--- config.mk ---
export PLATFORM = ihp-sg13g2
export DESIGN_NAME = result_display
export DESIGN_NICKNAME = d
export VERILOG_FILES = /design/src/rtl/calc_pkg.sv /design/src/rtl/seg7_decode.sv /design/src/rtl/result_display.sv
export SDC_FILE = /design/constraint.sdc
export NUM_CORES = 1
export LEC_CHECK = 0
export CORE_ASPECT_RATIO = 0.9
export CORE_MARGIN = 20
export CORE_UTILIZATION = 25
export DETAILED_ROUTE_END_ITERATION = 10
export DONT_BUFFER_PORTS = 1
export SYNTH_ARGS = -nofsm -noshare
export SYNTH_HDL_FRONTEND = slang
export SYNTH_SLANG_ARGS = --single-unit
--- constraint.sdc ---
create_clock -name clk -period 1.34 [get_ports clk]
set_input_delay 0.201 -clock clk [delete_from_list [all_inputs] [get_ports clk]]
set_output_delay 0.201 -clock clk [all_outputs]
set_load 0.005 [all_outputs]
--- src/rtl/calc_pkg.sv ---
// Shared definitions for the result display block.
//   state_t        converter FSM states (IDLE, SHIFT, COMMIT)
//   SEG_*          active-low seven-segment patterns, bit order {g,f,e,d,c,b,a}
//   DIG_MINUS/E    out-of-range digit codes understood by seg7_decode
package calc_pkg;

  typedef enum logic [1:0] {
    ST_IDLE,
    ST_SHIFT,
    ST_COMMIT
  } state_t;

  localparam logic [6:0] SEG_0     = 7'b1000000;
  localparam logic [6:0] SEG_1     = 7'b1111001;
  localparam logic [6:0] SEG_2     = 7'b0100100;
  localparam logic [6:0] SEG_3     = 7'b0110000;
  localparam logic [6:0] SEG_4     = 7'b0011001;
  localparam logic [6:0] SEG_5     = 7'b0010010;
  localparam logic [6:0] SEG_6     = 7'b0000010;
  localparam logic [6:0] SEG_7     = 7'b1111000;
  localparam logic [6:0] SEG_8     = 7'b0000000;
  localparam logic [6:0] SEG_9     = 7'b0010000;
  localparam logic [6:0] SEG_BLANK = 7'b1111111;
  localparam logic [6:0] SEG_MINUS = 7'b0111111;
  localparam logic [6:0] SEG_E     = 7'b0000110;

  // Digit codes above 9 reused for the non-numeric glyphs.
  localparam logic [3:0] DIG_MINUS = 4'hA;
  localparam logic [3:0] DIG_E     = 4'hE;

endpackage

--- src/rtl/seg7_decode.sv ---
// Combinational seven-segment decoder.
//   digit  in   4-bit digit code (0-9, DIG_MINUS, DIG_E)
//   blank  in   1 forces all segments off
//   seg    out  active-low segments {g,f,e,d,c,b,a}
import calc_pkg::*;

module seg7_decode (
  input  logic [3:0] digit,
  input  logic       blank,
  output logic [6:0] seg
);

  always_comb begin
    seg = SEG_BLANK;
    if (!blank) begin
      case (digit)
        4'd0:      seg = SEG_0;
        4'd1:      seg = SEG_1;
        4'd2:      seg = SEG_2;
        4'd3:      seg = SEG_3;
        4'd4:      seg = SEG_4;
        4'd5:      seg = SEG_5;
        4'd6:      seg = SEG_6;
        4'd7:      seg = SEG_7;
        4'd8:      seg = SEG_8;
        4'd9:      seg = SEG_9;
        DIG_MINUS: seg = SEG_MINUS;
        DIG_E:     seg = SEG_E;
        default:   seg = SEG_BLANK;
      endcase
    end
  end

endmodule

--- src/rtl/result_display.sv ---
// Signed result to 4-digit multiplexed seven-segment display.
// A double-dabble converter turns a captured signed result into BCD and
// commits it to the display registers; an independent scanner cycles the
// four digits from those registers.
//   clk      in   system clock
//   reset_n  in   asynchronous active-low reset
//   load     in   capture result (ignored while busy)
//   result   in   W-bit signed value
//   busy     out  conversion in progress
//   valid    out  display registers hold a completed conversion
//   an       out  active-low one-hot digit enable, an[3] leftmost
//   seg      out  active-low segments {g,f,e,d,c,b,a}
import calc_pkg::*;

module result_display #(
  parameter int W           = 10,
  parameter int REFRESH_DIV = 50000
) (
  input  logic         clk,
  input  logic         reset_n,
  input  logic         load,
  input  logic [W-1:0] result,
  output logic         busy,
  output logic         valid,
  output logic [3:0]   an,
  output logic [6:0]   seg
);

  // Every 3 binary bits need at most one decimal digit; keep at least the
  // hundreds/tens/units nibbles so the commit slice is always in range.
  localparam int ND = ((W / 3 + 1) < 3) ? 3 : (W / 3 + 1);
  localparam int BW = 4 * ND;
  localparam int CW = $clog2(W + 1);
  localparam int RW = $clog2(REFRESH_DIV);

  localparam logic [CW-1:0] ITERS    = CW'(W);
  localparam logic [RW-1:0] REF_LAST = RW'(REFRESH_DIV - 1);

  state_t state, state_next;

  // Converter
  logic [BW-1:0] bcd, bcd_adj;
  logic [W-1:0]  bin;
  logic [CW-1:0] iter;
  logic          neg_cap, err_cap;
  logic [W-1:0]  mag;
  logic          mag_err;

  // Display registers (the only state shared with the scanner)
  logic [3:0]    disp_h, disp_t, disp_u;
  logic          disp_neg, disp_err;

  // Scanner
  logic [RW-1:0] refresh;
  logic [1:0]    idx;
  logic [3:0]    cur_digit;
  logic          cur_blank;
  logic [6:0]    cur_seg;

  assign mag     = result[W-1] ? (~result + 1'b1) : result;
  assign mag_err = (W > 10) && (32'(mag) > 32'd999);

  // FSM state register
  always_ff @(posedge clk or negedge reset_n) begin
    if (!reset_n) state <= ST_IDLE;
    else          state <= state_next;
  end

  always_comb begin
    state_next = state;
    case (state)
      ST_IDLE:   if (load) state_next = ST_SHIFT;
      ST_SHIFT:  if (iter == CW'(1)) state_next = ST_COMMIT;
      ST_COMMIT: state_next = ST_IDLE;
      default:   state_next = ST_IDLE;
    endcase
  end

  assign busy = (state != ST_IDLE);

  // Double-dabble correction: +3 on every nibble >= 5 before the shift.
  always_comb begin
    bcd_adj = bcd;
    for (int unsigned i = 0; i < ND; i++) begin
      if (bcd[4*i +: 4] >= 4'd5) bcd_adj[4*i +: 4] = bcd[4*i +: 4] + 4'd3;
    end
  end

  always_ff @(posedge clk or negedge reset_n) begin
    if (!reset_n) begin
      bcd      <= '0;
      bin      <= '0;
      iter     <= '0;
      neg_cap  <= 1'b0;
      err_cap  <= 1'b0;
      disp_h   <= '0;
      disp_t   <= '0;
      disp_u   <= '0;
      disp_neg <= 1'b0;
      disp_err <= 1'b0;
      valid    <= 1'b0;
    end else begin
      case (state)
        ST_IDLE: begin
          if (load) begin
            neg_cap <= result[W-1];
            err_cap <= mag_err;
            bin     <= mag;
            bcd     <= '0;
            iter    <= ITERS;
          end
        end
        ST_SHIFT: begin
          bcd  <= {bcd_adj[BW-2:0], bin[W-1]};
          bin  <= {bin[W-2:0], 1'b0};
          iter <= iter - 1'b1;
        end
        ST_COMMIT: begin
          disp_u   <= bcd[3:0];
          disp_t   <= bcd[7:4];
          disp_h   <= bcd[11:8];
          disp_neg <= neg_cap;
          disp_err <= err_cap;
          valid    <= 1'b1;
        end
        default: ;
      endcase
    end
  end

  // Refresh divider and digit index
  always_ff @(posedge clk or negedge reset_n) begin
    if (!reset_n) begin
      refresh <= '0;
      idx     <= '0;
    end else if (refresh == REF_LAST) begin
      refresh <= '0;
      idx     <= idx + 2'd1;
    end else begin
      refresh <= refresh + 1'b1;
    end
  end

  // Leading-zero blanking: tens blank only when hundreds is also zero.
  always_comb begin
    cur_digit = disp_u;
    cur_blank = 1'b0;
    case (idx)
      2'd3: begin
        cur_digit = DIG_MINUS;
        cur_blank = !disp_neg;
      end
      2'd2: begin
        cur_digit = disp_err ? DIG_E : disp_h;
        cur_blank = !disp_err && (disp_h == 4'd0);
      end
      2'd1: begin
        cur_digit = disp_err ? DIG_E : disp_t;
        cur_blank = !disp_err && (disp_h == 4'd0) && (disp_t == 4'd0);
      end
      default: begin
        cur_digit = disp_err ? DIG_E : disp_u;
        cur_blank = 1'b0;
      end
    endcase
  end

  seg7_decode u_decode (
    .digit (cur_digit),
    .blank (cur_blank),
    .seg   (cur_seg)
  );

  always_ff @(posedge clk or negedge reset_n) begin
    if (!reset_n) begin
      an  <= 4'b1111;
      seg <= SEG_BLANK;
    end else if (valid) begin
      an  <= ~(4'b0001 << idx);
      seg <= cur_seg;
    end else begin
      an  <= 4'b1111;
      seg <= SEG_BLANK;
    end
  end

endmodule
Word level (Yosys, flattened, before mapping)
Memories as Yosys holds them, arrays and structs flattened.
Index checks and enable logic that the tools add are counted.
Word-level totals
  register bits after elaboration: 76
  bits in latches: 0
  memory bits (writable): 0
  memory bits (read-only): 112
  input bits: 13
  output and inout port bits: 13
  word-level logic and storage cells: 69
  memories kept: 1
Memories
  (no name shown): words 16, bits a word 7, read ports 1, clocked after memory_dff 0, wr ports 0, line seg7_decode.sv:16  | case (digit)
Cells by class
  add/subtract/negate cells: 8
  multiply operators: 0
  div/mod/pow operators: 0
  order comparisons: 4
  equal/unequal tests: 9
  shift operators: 1
  mux-type cells: 20
  bitwise gates (word level): 2
  reduce and logical (&&, ||, !) cells: 10
Operators by type and width (number)
  $mux 16: 2
  $pmux 16 s2: 1
  $mux 10: 2
  $mux 4: 5
  $pmux 10 s2: 1
  $add 16x1->16 const B: 1
  $eq 16x16->1 const B: 1
  $ge 4x3->1 const B: 4
  $mux 7: 2
  $add 4x2->4 const B: 3
  $pmux 4 s3: 1
  $add 10x1->10 const B: 1
  $not 10->10: 1
  $logic_not 4->1: 2
  $pmux 4 s2: 1
  $eq 2x2->1 const B: 3
  $reduce_and 2->1: 3
  $eq 2x1->1 const B: 2
  $eq 4x1->1 const B: 1
  $mux 2: 2
  $ne 2x2->1 const B: 2
  $not 4->4: 1
  $pmux 2 s2: 1
  $reduce_bool 2->1: 2
  other kinds (9): 9

Logic depth before layout (Yosys ltp)
Gate-level depths: netlist of run 1.
  word-level depth: 5
  depth in mapped cells: 8

Modules after synthesis
Synthesis of run 1 repeated with hierarchy kept, for this count alone.
Unflattened totals
  cells, all modules: 371
  area, all modules: 6502.3 um2
By module, submodules not included
  result_display: instances 1, cells each 336, area an instance 6134.0 um2
  seg7_decode: instances 1, cells each 35, area an instance 368.3 um2

Least setup slack after synthesis of run 1
No wires, ideal clock.
  path type: flip-flop to flip-flop
  start: register refresh[0]
  end: register refresh[15]
  library setup time: 0.119 ns
  data arrival time: 1.062 ns
  data required time: 1.221 ns
  path slack: 0.159 ns
  cell stages (with the launch flop): 6
  clock period less this slack: 1.181 ns
  path through: dfrbpq_1 -> nand4_1 -> nor4_2 -> nand4_1 -> xnor2_1 -> nor2_2
On the way
  word-level cells in the longest chain between the ends: 2
RTL lines
  start, declared: line result_display.sv:54  | logic [RW-1:0] refresh;
  start signal, assigned: line result_display.sv:140  | refresh <= refresh + 1'b1;
  $add 16x1->16 or $eq 16x16->1 (tied branches): line result_display.sv:140, result_display.sv:136
  $mux 16 *: line result_display.sv:136  | end else if (refresh == REF_LAST) begin
Mark *: on every way between the ends. The rest lies on a longest branch, timed or not.
A chain may end at the register's enable or synchronous reset.

Worst setup path in the final report of run 1
Ends and elaborated chain as after synthesis.

==> impl_metrics.yaml, run 1 <==
finish:
  stdcell_area_um2: 7212
  drive_gt1_frac: 0.05398
  fillers: 1621
  nNetsFinal: 396
  syn_to_final_growth_pct: 12.86
  n_antenna_cell: 0
place:
  gp_congestion: 0.4978
  hpwl_mm: 6.909
  io_buffers: 0
  post_dp_cell_area_um2: 6419
sta:
  setup_violations: 0
  slew_violations: 0
  finalCritPeriodShare: 0.9076
  finalClockSkew_ps: 9.839
  fin_crit_ps: 1216
  drv_fanout: 1
  worst-slew-pin-transition_ps: 381.5
  final_hold_viol_count: 0
  max_freq_mhz: 822.3
  relSlewSlack: 0.8478
  rsz0062_at_grt: "no"
  tns_ps: 0
detailed_routing:
  wl_mm: 9.645
  drc: 0
  wl_per_cell_um: 24.79
  drtAntennaViolNets: 0
  drtPass1Iterations: 4
  vias: 2516
  viasPerCell: 6.468
  drt_iter0_drc: 98
synth:
  synth_top_area_cell: "dfrbpq_1"
  synth-seq-cells: 72
  synth_warnings: 1
  syn_nets: 372
  ys_top_cells_by_area: "dfrbpq_1 55%, mux2_1 5.7%, o21ai_1 5.0%, nand2_1 3.9%, xor2_1 3.6%"
  netlist.area_leader.share: 0.5520
  post-synth-top-count-cell: "dfrbpq_1"
  ys.flop_type: "dfrbpq_1"
  synth_cell_types: 28
  synth_area_per_cell_um2: 17.80
  netlist_instances: 359
  synth_area_um2: 6390
  ys_top_cells_by_count: "72 x dfrbpq_1, 35 x o21ai_1, 34 x nand2_1"
  seq_area_frac_synth: 0.5520
setup_path:
  worstPathRequired_ps: 1520
  crit_fanout: 5
  end_kind: "flop"
  r2r_slack_ps: 120
  critPathArrivalTime_ps: 1390
  path_class: "reg2reg"
  cp-start-kind: "flop"
  worst_r2r_path_depth: 6
global_route:
  gr-total-overflow: 0
  grt_pass1_wl_mm: 15.71
  grt_start_max_net_pins: 73
  grt_use_total: 0.03434
  antenna_found_initial: 0
  grt_pass1_vias: 2658
clock_network:
  cts_buffer_depth: 2
  cts_root_buf: "buf_8"
  cts.clk_slew.worst_paths_ps: 30
  htreeDepth: 4
  post-cts-setup-buffers: 0
  cts_tree: "done"
  cts_made_buffers: 17
  clock_latency_ps: 300
  hold_buffers: 0
  clkSinkCount: 72
  cts_resized: 0
status:
  violations: "max-fanout violations"
  outcome: "finished, violations left"
die:
  tap_cells: 0
  initial_core_util: 0.2580
  rows: 39
  die_w_um: 208.5
  ioPinCount: 26
  core_area_um2: 24770
  dieArea_um2: 39970
  fp.dieH_um: 191.7
flow_run:
  cap_viol_max_count: 0
worst_hold_path:
  holdCritPathClass: "in2async"
pwr:
  power.leakage_nw: 1141
  vdd.ir_drop.worst_mv: 12.07
  p_per_area_nw_per_um2: 1083
## power breakdown
part           switching (mW)  internal (mW)
sequential              0.305           3.78
combinational           0.648          0.554
clock                   0.726           1.80
## final cells by class
type                       instances  area, um2  area share
timing repair buffer              20      145.2     0.02013
clock inverter                     8      43.55    0.006038
multi-input combinational        239       2567      0.3560
sequential                        72       3527      0.4891
inverter                          33      179.6     0.02491
clock buffer                      17      749.3      0.1039
## per-stage QoR
| stage | setup slack (ps) | util | total power, mW | hold WS (ps) | instances |
|---|---|---|---|---|---|
| global route | 39.76 | 0.2912 | 8.148 | 2.216 | 389 |
| floorplan | 159.2 | - | 4.975 | 260.6 | 359 |
| global placement | 200.4 | 0.2592 | 5.237 | 275.8 | 364 |
| detailed placement | 133.5 | 0.2592 | 5.311 | 280.0 | 364 |
| CTS | 121.7 | 0.2912 | 7.868 | 22.82 | 389 |
| finish | 123.8 | 0.2912 | 7.811 | 5.475 | 389 |
## metal layers
| layer | part of all wire | up-vias | wire length (um) | GRT usage |
|---|---|---|---|---|
| Metal2 | 0.49 | 1150 | 4756 | 0.07841 |
| Metal5 | 0 | - | 0 | 0 |
| Metal4 | 0.011 | 0 | 110 | 0 |
| Metal3 | 0.50 | 26 | 4778 | 0.06052 |
| Metal1 | - | 1340 | - | - |
## sequential cells by signal, summed over array words and instances, names as in the netlist
signal    cells
an            4
bcd          12
bin          10
disp_h        4
disp_neg      1
disp_t        4
disp_u        4
idx           2
iter          4
neg_cap       1
refresh      16
seg           7
state         2
valid         1
## path summary, 6_finish.rpt
| check | startpoint | to |
|---|---|---|
| max | refresh[0] | refresh[15] |
| min | reset_n | seg[2] |
| max reg2reg | refresh[0] | refresh[15] |
| min reg2reg | refresh[5] | refresh[5] |
| max in group asynchronous | reset_n | iter[0] |
| min in group clk | result[9] | bin[9] |
## cells by family after synthesis
logic type	after synthesis	synth area share
buf+inv	48	0.04628
mux	20	0.05679
simple gates	115	0.1593
xor+xnor	29	0.06588
flops	72	0.5520
compound gates	75	0.1198
## cell usage in the layout (no fill, tap or decap)
cell type  netlist  final
dfrbpq_1        72     72
inv_1           33     41
o21ai_1         35     35
nand2_1         34     34
nor2_1          25     25
mux2_1          20     20
buf_1           11     20
xor2_1          16     16
buf_16           0     16
a21oi_1         14     14
xnor2_1         13     13
a22oi_1         12     12
nor3_1          10     10
a21o_1           7      7
a221oi_1         7      7
nand3_1          7      7
nor2b_1          5      5
or2_1            5      5
nand2b_1         5      5
nand4_1          5      5
nor4_1           4      4
or4_1            4      4
and2_1           3      3
and3_1           2      2
nor4_2           2      2
nor2_2           2      2
or3_1            1      1
nand3b_1         1      1
buf_8            0      1
## critical path: stages (launching register included)
cell and delay (ps):
dfrbpq_1 240, nand4_1 100, buf_1 150, nor4_2 240, nand4_1 180, xnor2_1 130, nor2_2 60
Power figures use the tool's default switching activity.
==> run 2: changes to the inputs <==
Clock period 1.34 ns to 1.5 ns, I/O delays scaled along.
==> impl_metrics.yaml, run 2 (synthesized netlist as in run 1, its figures left out) <==
status:
  outcome: "finished, violations left"
  violations: "max-fanout violations"
clock_network:
  cts.clk_slew.worst_paths_ps: 30
  clock_latency_ps: 290
  cts_buffer_depth: 2
  cts_root_buf: "buf_8"
  cts_made_buffers: 17
  clkSinkCount: 72
  hold_buffers: 0
  cts_tree: "done"
  htreeDepth: 4
  cts_resized: 0
  post-cts-setup-buffers: 0
setup_path:
  r2r_start: "idx[0]"
  worst_r2r_path_depth: 6
  cp-start-kind: "flop"
  crit_fanout: 8
  crit_path_start: "idx[0]"
  crit_family: "compound AO/OA/AOI/OAI gates"
  r2r_slack_ps: 220
  worstPathRequired_ps: 1650
  cp.depth: 6
  max_stage_delay_ps: 270
  end_kind: "flop"
  worstSetupEndpoint: "seg[3]"
  critPathBufInv: 1
  cp_cell_sequence: "buf_1, nor2b_1, a22oi_1, or3_1, nand2_1, a221oi_1"
  r2r_end: "seg[3]"
  path_class: "reg2reg"
  critPathArrivalTime_ps: 1430
  crit_path_top_delay_cell: "dfrbpq_1"
detailed_routing:
  vias: 2485
  drc: 0
  wl_metal4_um: 153
  drt-metal2-wl_mm: 4.728
  wl_per_cell_um: 25.20
  drt_iter0_drc: 109
  wl_metal3_mm: 4.870
  topRoutingLayerUsed: "Metal4"
  drtPass1Iterations: 4
  viasPerCell: 6.421
  drtAntennaViolNets: 0
  wl_mm: 9.751
die:
  ioPinCount: 26
  initial_core_util: 0.2580
  core_area_um2: 24770
  dieArea_um2: 39970
  fp.dieH_um: 191.7
  die_w_um: 208.5
  tap_cells: 0
  rows: 39
sta:
  final_hold_viol_count: 0
  worst-slew-pin-transition_ps: 381.8
  relSlewSlack: 0.8477
  setup_violations: 0
  finalClockSkew_ps: 5.900
  max_freq_mhz: 780.7
  finalCritPeriodShare: 0.8539
  fin_crit_ps: 1281
  worst_hold_slack_ps: 31.87
  rsz0062_at_grt: "no"
  drv_fanout: 1
  tns_ps: 0
  slew_violations: 0
finish:
  layout_common_cells: "72 x dfrbpq_1, 41 x inv_1, 35 x o21ai_1"
  largest_reg_flops: 16
  final_common_cell: "dfrbpq_1"
  regMostFlops: "refresh"
  syn_to_final_growth_pct: 12.66
  fin_util: 0.2907
  fillers: 1613
  reg_top3: "refresh: 16 flops, bcd: 12 flops, bin: 10 flops"
  n_antenna_cell: 0
  nNetsFinal: 394
  drive_gt1_frac: 0.05685
global_route:
  grt_start_max_net_pins: 73
  antenna_found_initial: 0
  grt_use_total: 0.03365
  grt_pass1_vias: 2592
  gr-total-overflow: 0
  grt_pass1_wl_mm: 15.37
pwr:
  p_per_area_nw_per_um2: 971.5
  vdd.ir_drop.worst_mv: 32.16
  power.leakage_nw: 1142
flow_run:
  cap_viol_max_count: 0
place:
  gp_congestion: 0.5003
  hpwl_mm: 6.785
  io_buffers: 0
worst_hold_path:
  holdCritPathClass: "in2async"
run 2: layer usage:
metal	global-route usage	vias to the layer above
Metal1	-	1333
Metal2	0.07419	1126
Metal5	0	-
Metal3	0.06139	26
Metal4	0	0
run 2: worst register-to-register path, stage delays in order (launching register included):
cell and delay [ps]:
dfrbpq_1 270, buf_1 190, nor2b_1 90, a22oi_1 210, or3_1 170, nand2_1 50, a221oi_1 150
run 2: layout make-up:
type                    instances  area, um2  area share
inverters                      33      179.6     0.02495
flip-flops and latches         72       3527      0.4899
multi-input cells             239       2567      0.3566
clock inverters                 8      43.55    0.006048
repair buffers                 18      132.5     0.01840
clock buffers                  17      749.3      0.1041
run 2: metrics by stage:
step           power (mW)  area (um2)  std cells  setup WS [ps]
2_1_floorplan       4.445        6390        359          319.2
3_3_place_gp        4.683        6407        362          292.4
3_5_place_dp        4.746        6407        362          239.2
4_1_cts             7.046        7200        387          226.5
5_1_grt             7.287        7200        387          107.2
6_report            6.995        7200        387          219.2
run 2: worst min-delay path by stage:
stage	cells after the start	to	slack (ps)	from
after floorplan	1	refresh[3]	260	refresh[3]
after global placement	1	refresh[3]	270	refresh[3]
after detailed placement	1	refresh[3]	290	refresh[3]
after CTS	0	seg[1]	40	reset_n
after global routing	0	seg[6]	30	reset_n
final	0	seg[6]	30	reset_n
run 2: power by group:
group,switching (mW),internal [mW]
clock,0.660,1.61
sequential,0.279,3.37
combinational,0.580,0.493
total,1.52,5.47
==> run 3: changes to the inputs <==
Settings changed: SYNTH_HIERARCHICAL set to 1.
==> impl_metrics.yaml, run 3 <==
worst_hold_path:
  holdCritPathClass: "in2async"
setup_path:
  crit_path_start: "idx[1]"
  critPathBufInv: 2
  crit_fanout: 8
  crit_path_frequent_cell: "buf_1"
  end_kind: "flop"
  crit_family: "compound AO/OA/AOI/OAI gates"
  max_stage_delay_ps: 250
  cp_cell_sequence: "buf_1, a21oi_1, o21ai_1, buf_1, nand2b_2, a22oi_1, nand3_1, nor2_1"
  worstPathRequired_ps: 1670
  critPathArrivalTime_ps: 1560
  crit_path_top_delay_cell: "o21ai_1"
  r2r_start: "idx[1]"
  cp-start-kind: "flop"
  path_class: "reg2reg"
finish:
  reg_top3: "refresh: 16 flops, bcd: 12 flops, bin: 10 flops"
  regMostFlops: "refresh"
  layout_common_cells: "72 x dfrbpq_1, 41 x o21ai_1, 36 x inv_1"
  nNetsFinal: 406
  final_common_cell: "dfrbpq_1"
  n_antenna_cell: 0
  largest_reg_flops: 16
  ff_latch_area_um2: 3527
  syn_to_final_growth_pct: 11.72
  multi_input_area_um2: 2647
  fin_cells: 399
  fillers: 1670
  drive_gt1_frac: 0.05764
  stdcell_area_um2: 7265
pwr:
  power.leakage_nw: 1145
  p_per_area_nw_per_um2: 941.9
  vdd.ir_drop.worst_mv: 8.532
synth:
  synth_area_um2: 6503
  synth_area_per_cell_um2: 17.53
  syn_nets: 384
  netlist_instances: 371
  synth-seq-cells: 72
  synth_warnings: 4
  synth_cell_types: 35
  ys_top_cells_by_count: "72 x dfrbpq_1, 41 x o21ai_1, 30 x nor2_1"
  seq_area_frac_synth: 0.5425
  ys.flop_type: "dfrbpq_1"
  post-synth-top-count-cell: "dfrbpq_1"
  synth_top_area_cell: "dfrbpq_1"
  ys_top_cells_by_area: "dfrbpq_1 54%, o21ai_1 5.7%, mux2_1 4.2%, xnor2_1 3.6%, nor2_1 3.3%"
  netlist.area_leader.share: 0.5425
sta:
  final_hold_viol_count: 0
  finalCritPeriodShare: 0.9274
  relSlewSlack: 0.8668
  slew_violations: 0
  worst-slew-pin-transition_ps: 334.0
  max_freq_mhz: 718.8
  worst_hold_slack_ps: 36.45
  drv_fanout: 1
  fin_crit_ps: 1391
  setup_violations: 0
  finalClockSkew_ps: 5.071
flow_run:
  cap_viol_max_count: 0
place:
  io_buffers: 0
  post_dp_cell_area_um2: 6465
  gp_congestion: 0.5248
  hpwl_mm: 6.626
  dp_cells: 373
clock_network:
  hold_buffers: 0
  cts.clk_slew.worst_paths_ps: 30
  cts_made_buffers: 17
  clkSinkCount: 72
  cts_root_buf: "buf_8"
  htreeDepth: 4
  clock_latency_ps: 290
  cts_tree: "done"
  cts_buffer_depth: 2
global_route:
  grt_pass1_vias: 2622
  gr-total-overflow: 0
  antenna_found_initial: 0
  grt_pass1_wl_mm: 15.36
  grt_use_total: 0.03295
  grt_start_max_net_pins: 73
detailed_routing:
  vias: 2551
  drtPass1Iterations: 4
  wl_mm: 9.282
  drtAntennaViolNets: 0
  drt_iter0_drc: 106
  drt-metal2-wl_mm: 4.506
  wl_per_cell_um: 23.26
  drc: 0
  wl_metal3_mm: 4.650
  viasPerCell: 6.393
  wl_metal4_um: 125
die:
  die_w_um: 210.0
  initial_core_util: 0.2603
  fp.dieH_um: 193.0
  core_area_um2: 24980
  rows: 39
  ioPinCount: 26
  tap_cells: 0
  dieArea_um2: 40530
status:
  outcome: "finished, violations left"
  violations: "max-fanout violations"
[run 3: cell types whose count changed after synthesis, moves of 4 or more]
| cell | delta |
|---|---|
| o21ai_1 | +6 |
| nor2_1 | +5 |
| nand3_1 | +5 |
| mux2_1 | -5 |
| a221oi_1 | -4 |
| inv_1 | -5 |
| buf_1 | -4 |
| nand2_1 | -5 |
| or2_1 | +5 |
[run 3: where the power goes]
| group | switching [mW] | internal (mW) |
|---|---|---|
| registers | 0.256 | 3.30 |
| clock network | 0.636 | 1.61 |
| logic | 0.548 | 0.493 |
[run 3: timing repair]
item	in CTS	in global routing
setup buffers	0	1
gates resized for setup	0	0
endpoints found under the hold margin	0	0
setup endpoints to repair	0	2
[run 3: path summary, 6_finish.rpt]
check                           slack, ps    endpoint  cells past startpoint
worst min-delay path                   40      seg[3]                      0
worst min register to register        290  refresh[7]                      1
max in group asynchronous            1410     bcd[10]                      0
worst max register to register        110      seg[5]                      8
min in group clk                       40      bin[0]                      2
worst max-delay path                  110      seg[5]                      8
[run 3: worst reg2reg max path, stage by stage (launching register included)]
cell and delay (ps):
dfrbpq_1 240, buf_1 120, a21oi_1 70, o21ai_1 250, buf_1 230, nand2b_2 90, a22oi_1 90, nand3_1 100
nor2_1 70
[run 3: kinds of logic (layout without fill, tap and decap cells)]
kind of cell | after synthesis | after routing | share of synthesized area
XOR/XNOR | 29 | 29 | 0.06474
flip-flops | 72 | 72 | 0.5425
buffers and inverters | 45 | 73 | 0.05051
multiplexers | 15 | 15 | 0.04186
AO/OA/AOI/OAI | 74 | 74 | 0.1129
AND/OR/NAND/NOR | 136 | 136 | 0.1875
[run 3: per-stage QoR]
stage                     power, mW  setup slack (ps)  utilization  TNS, ps
after floorplan               4.381             201.8            -        0
after global placement        4.549             202.6       0.2588        0
after detailed placement      4.610             131.2       0.2588        0
after CTS                     6.883             135.8       0.2906        0
after global routing          7.135            -7.947       0.2908   -11.83
final                         6.843             108.9       0.2908        0
[run 3: layer usage]
metal   vias to the layer above  GRT usage  share of wire
Metal1                     1366          -              -
Metal2                     1151    0.07489           0.49
Metal3                       34    0.05860           0.50
Metal4                        0          0          0.013
Metal5                        -          0              0
[run 3: final cells by class]
type                    count  area share
clock buffers              17      0.1031
clock inverters             8    0.005994
inverters                  28     0.02098
multi-input cells         254      0.3644
flip-flops and latches     72      0.4855
repair buffers             20     0.01998
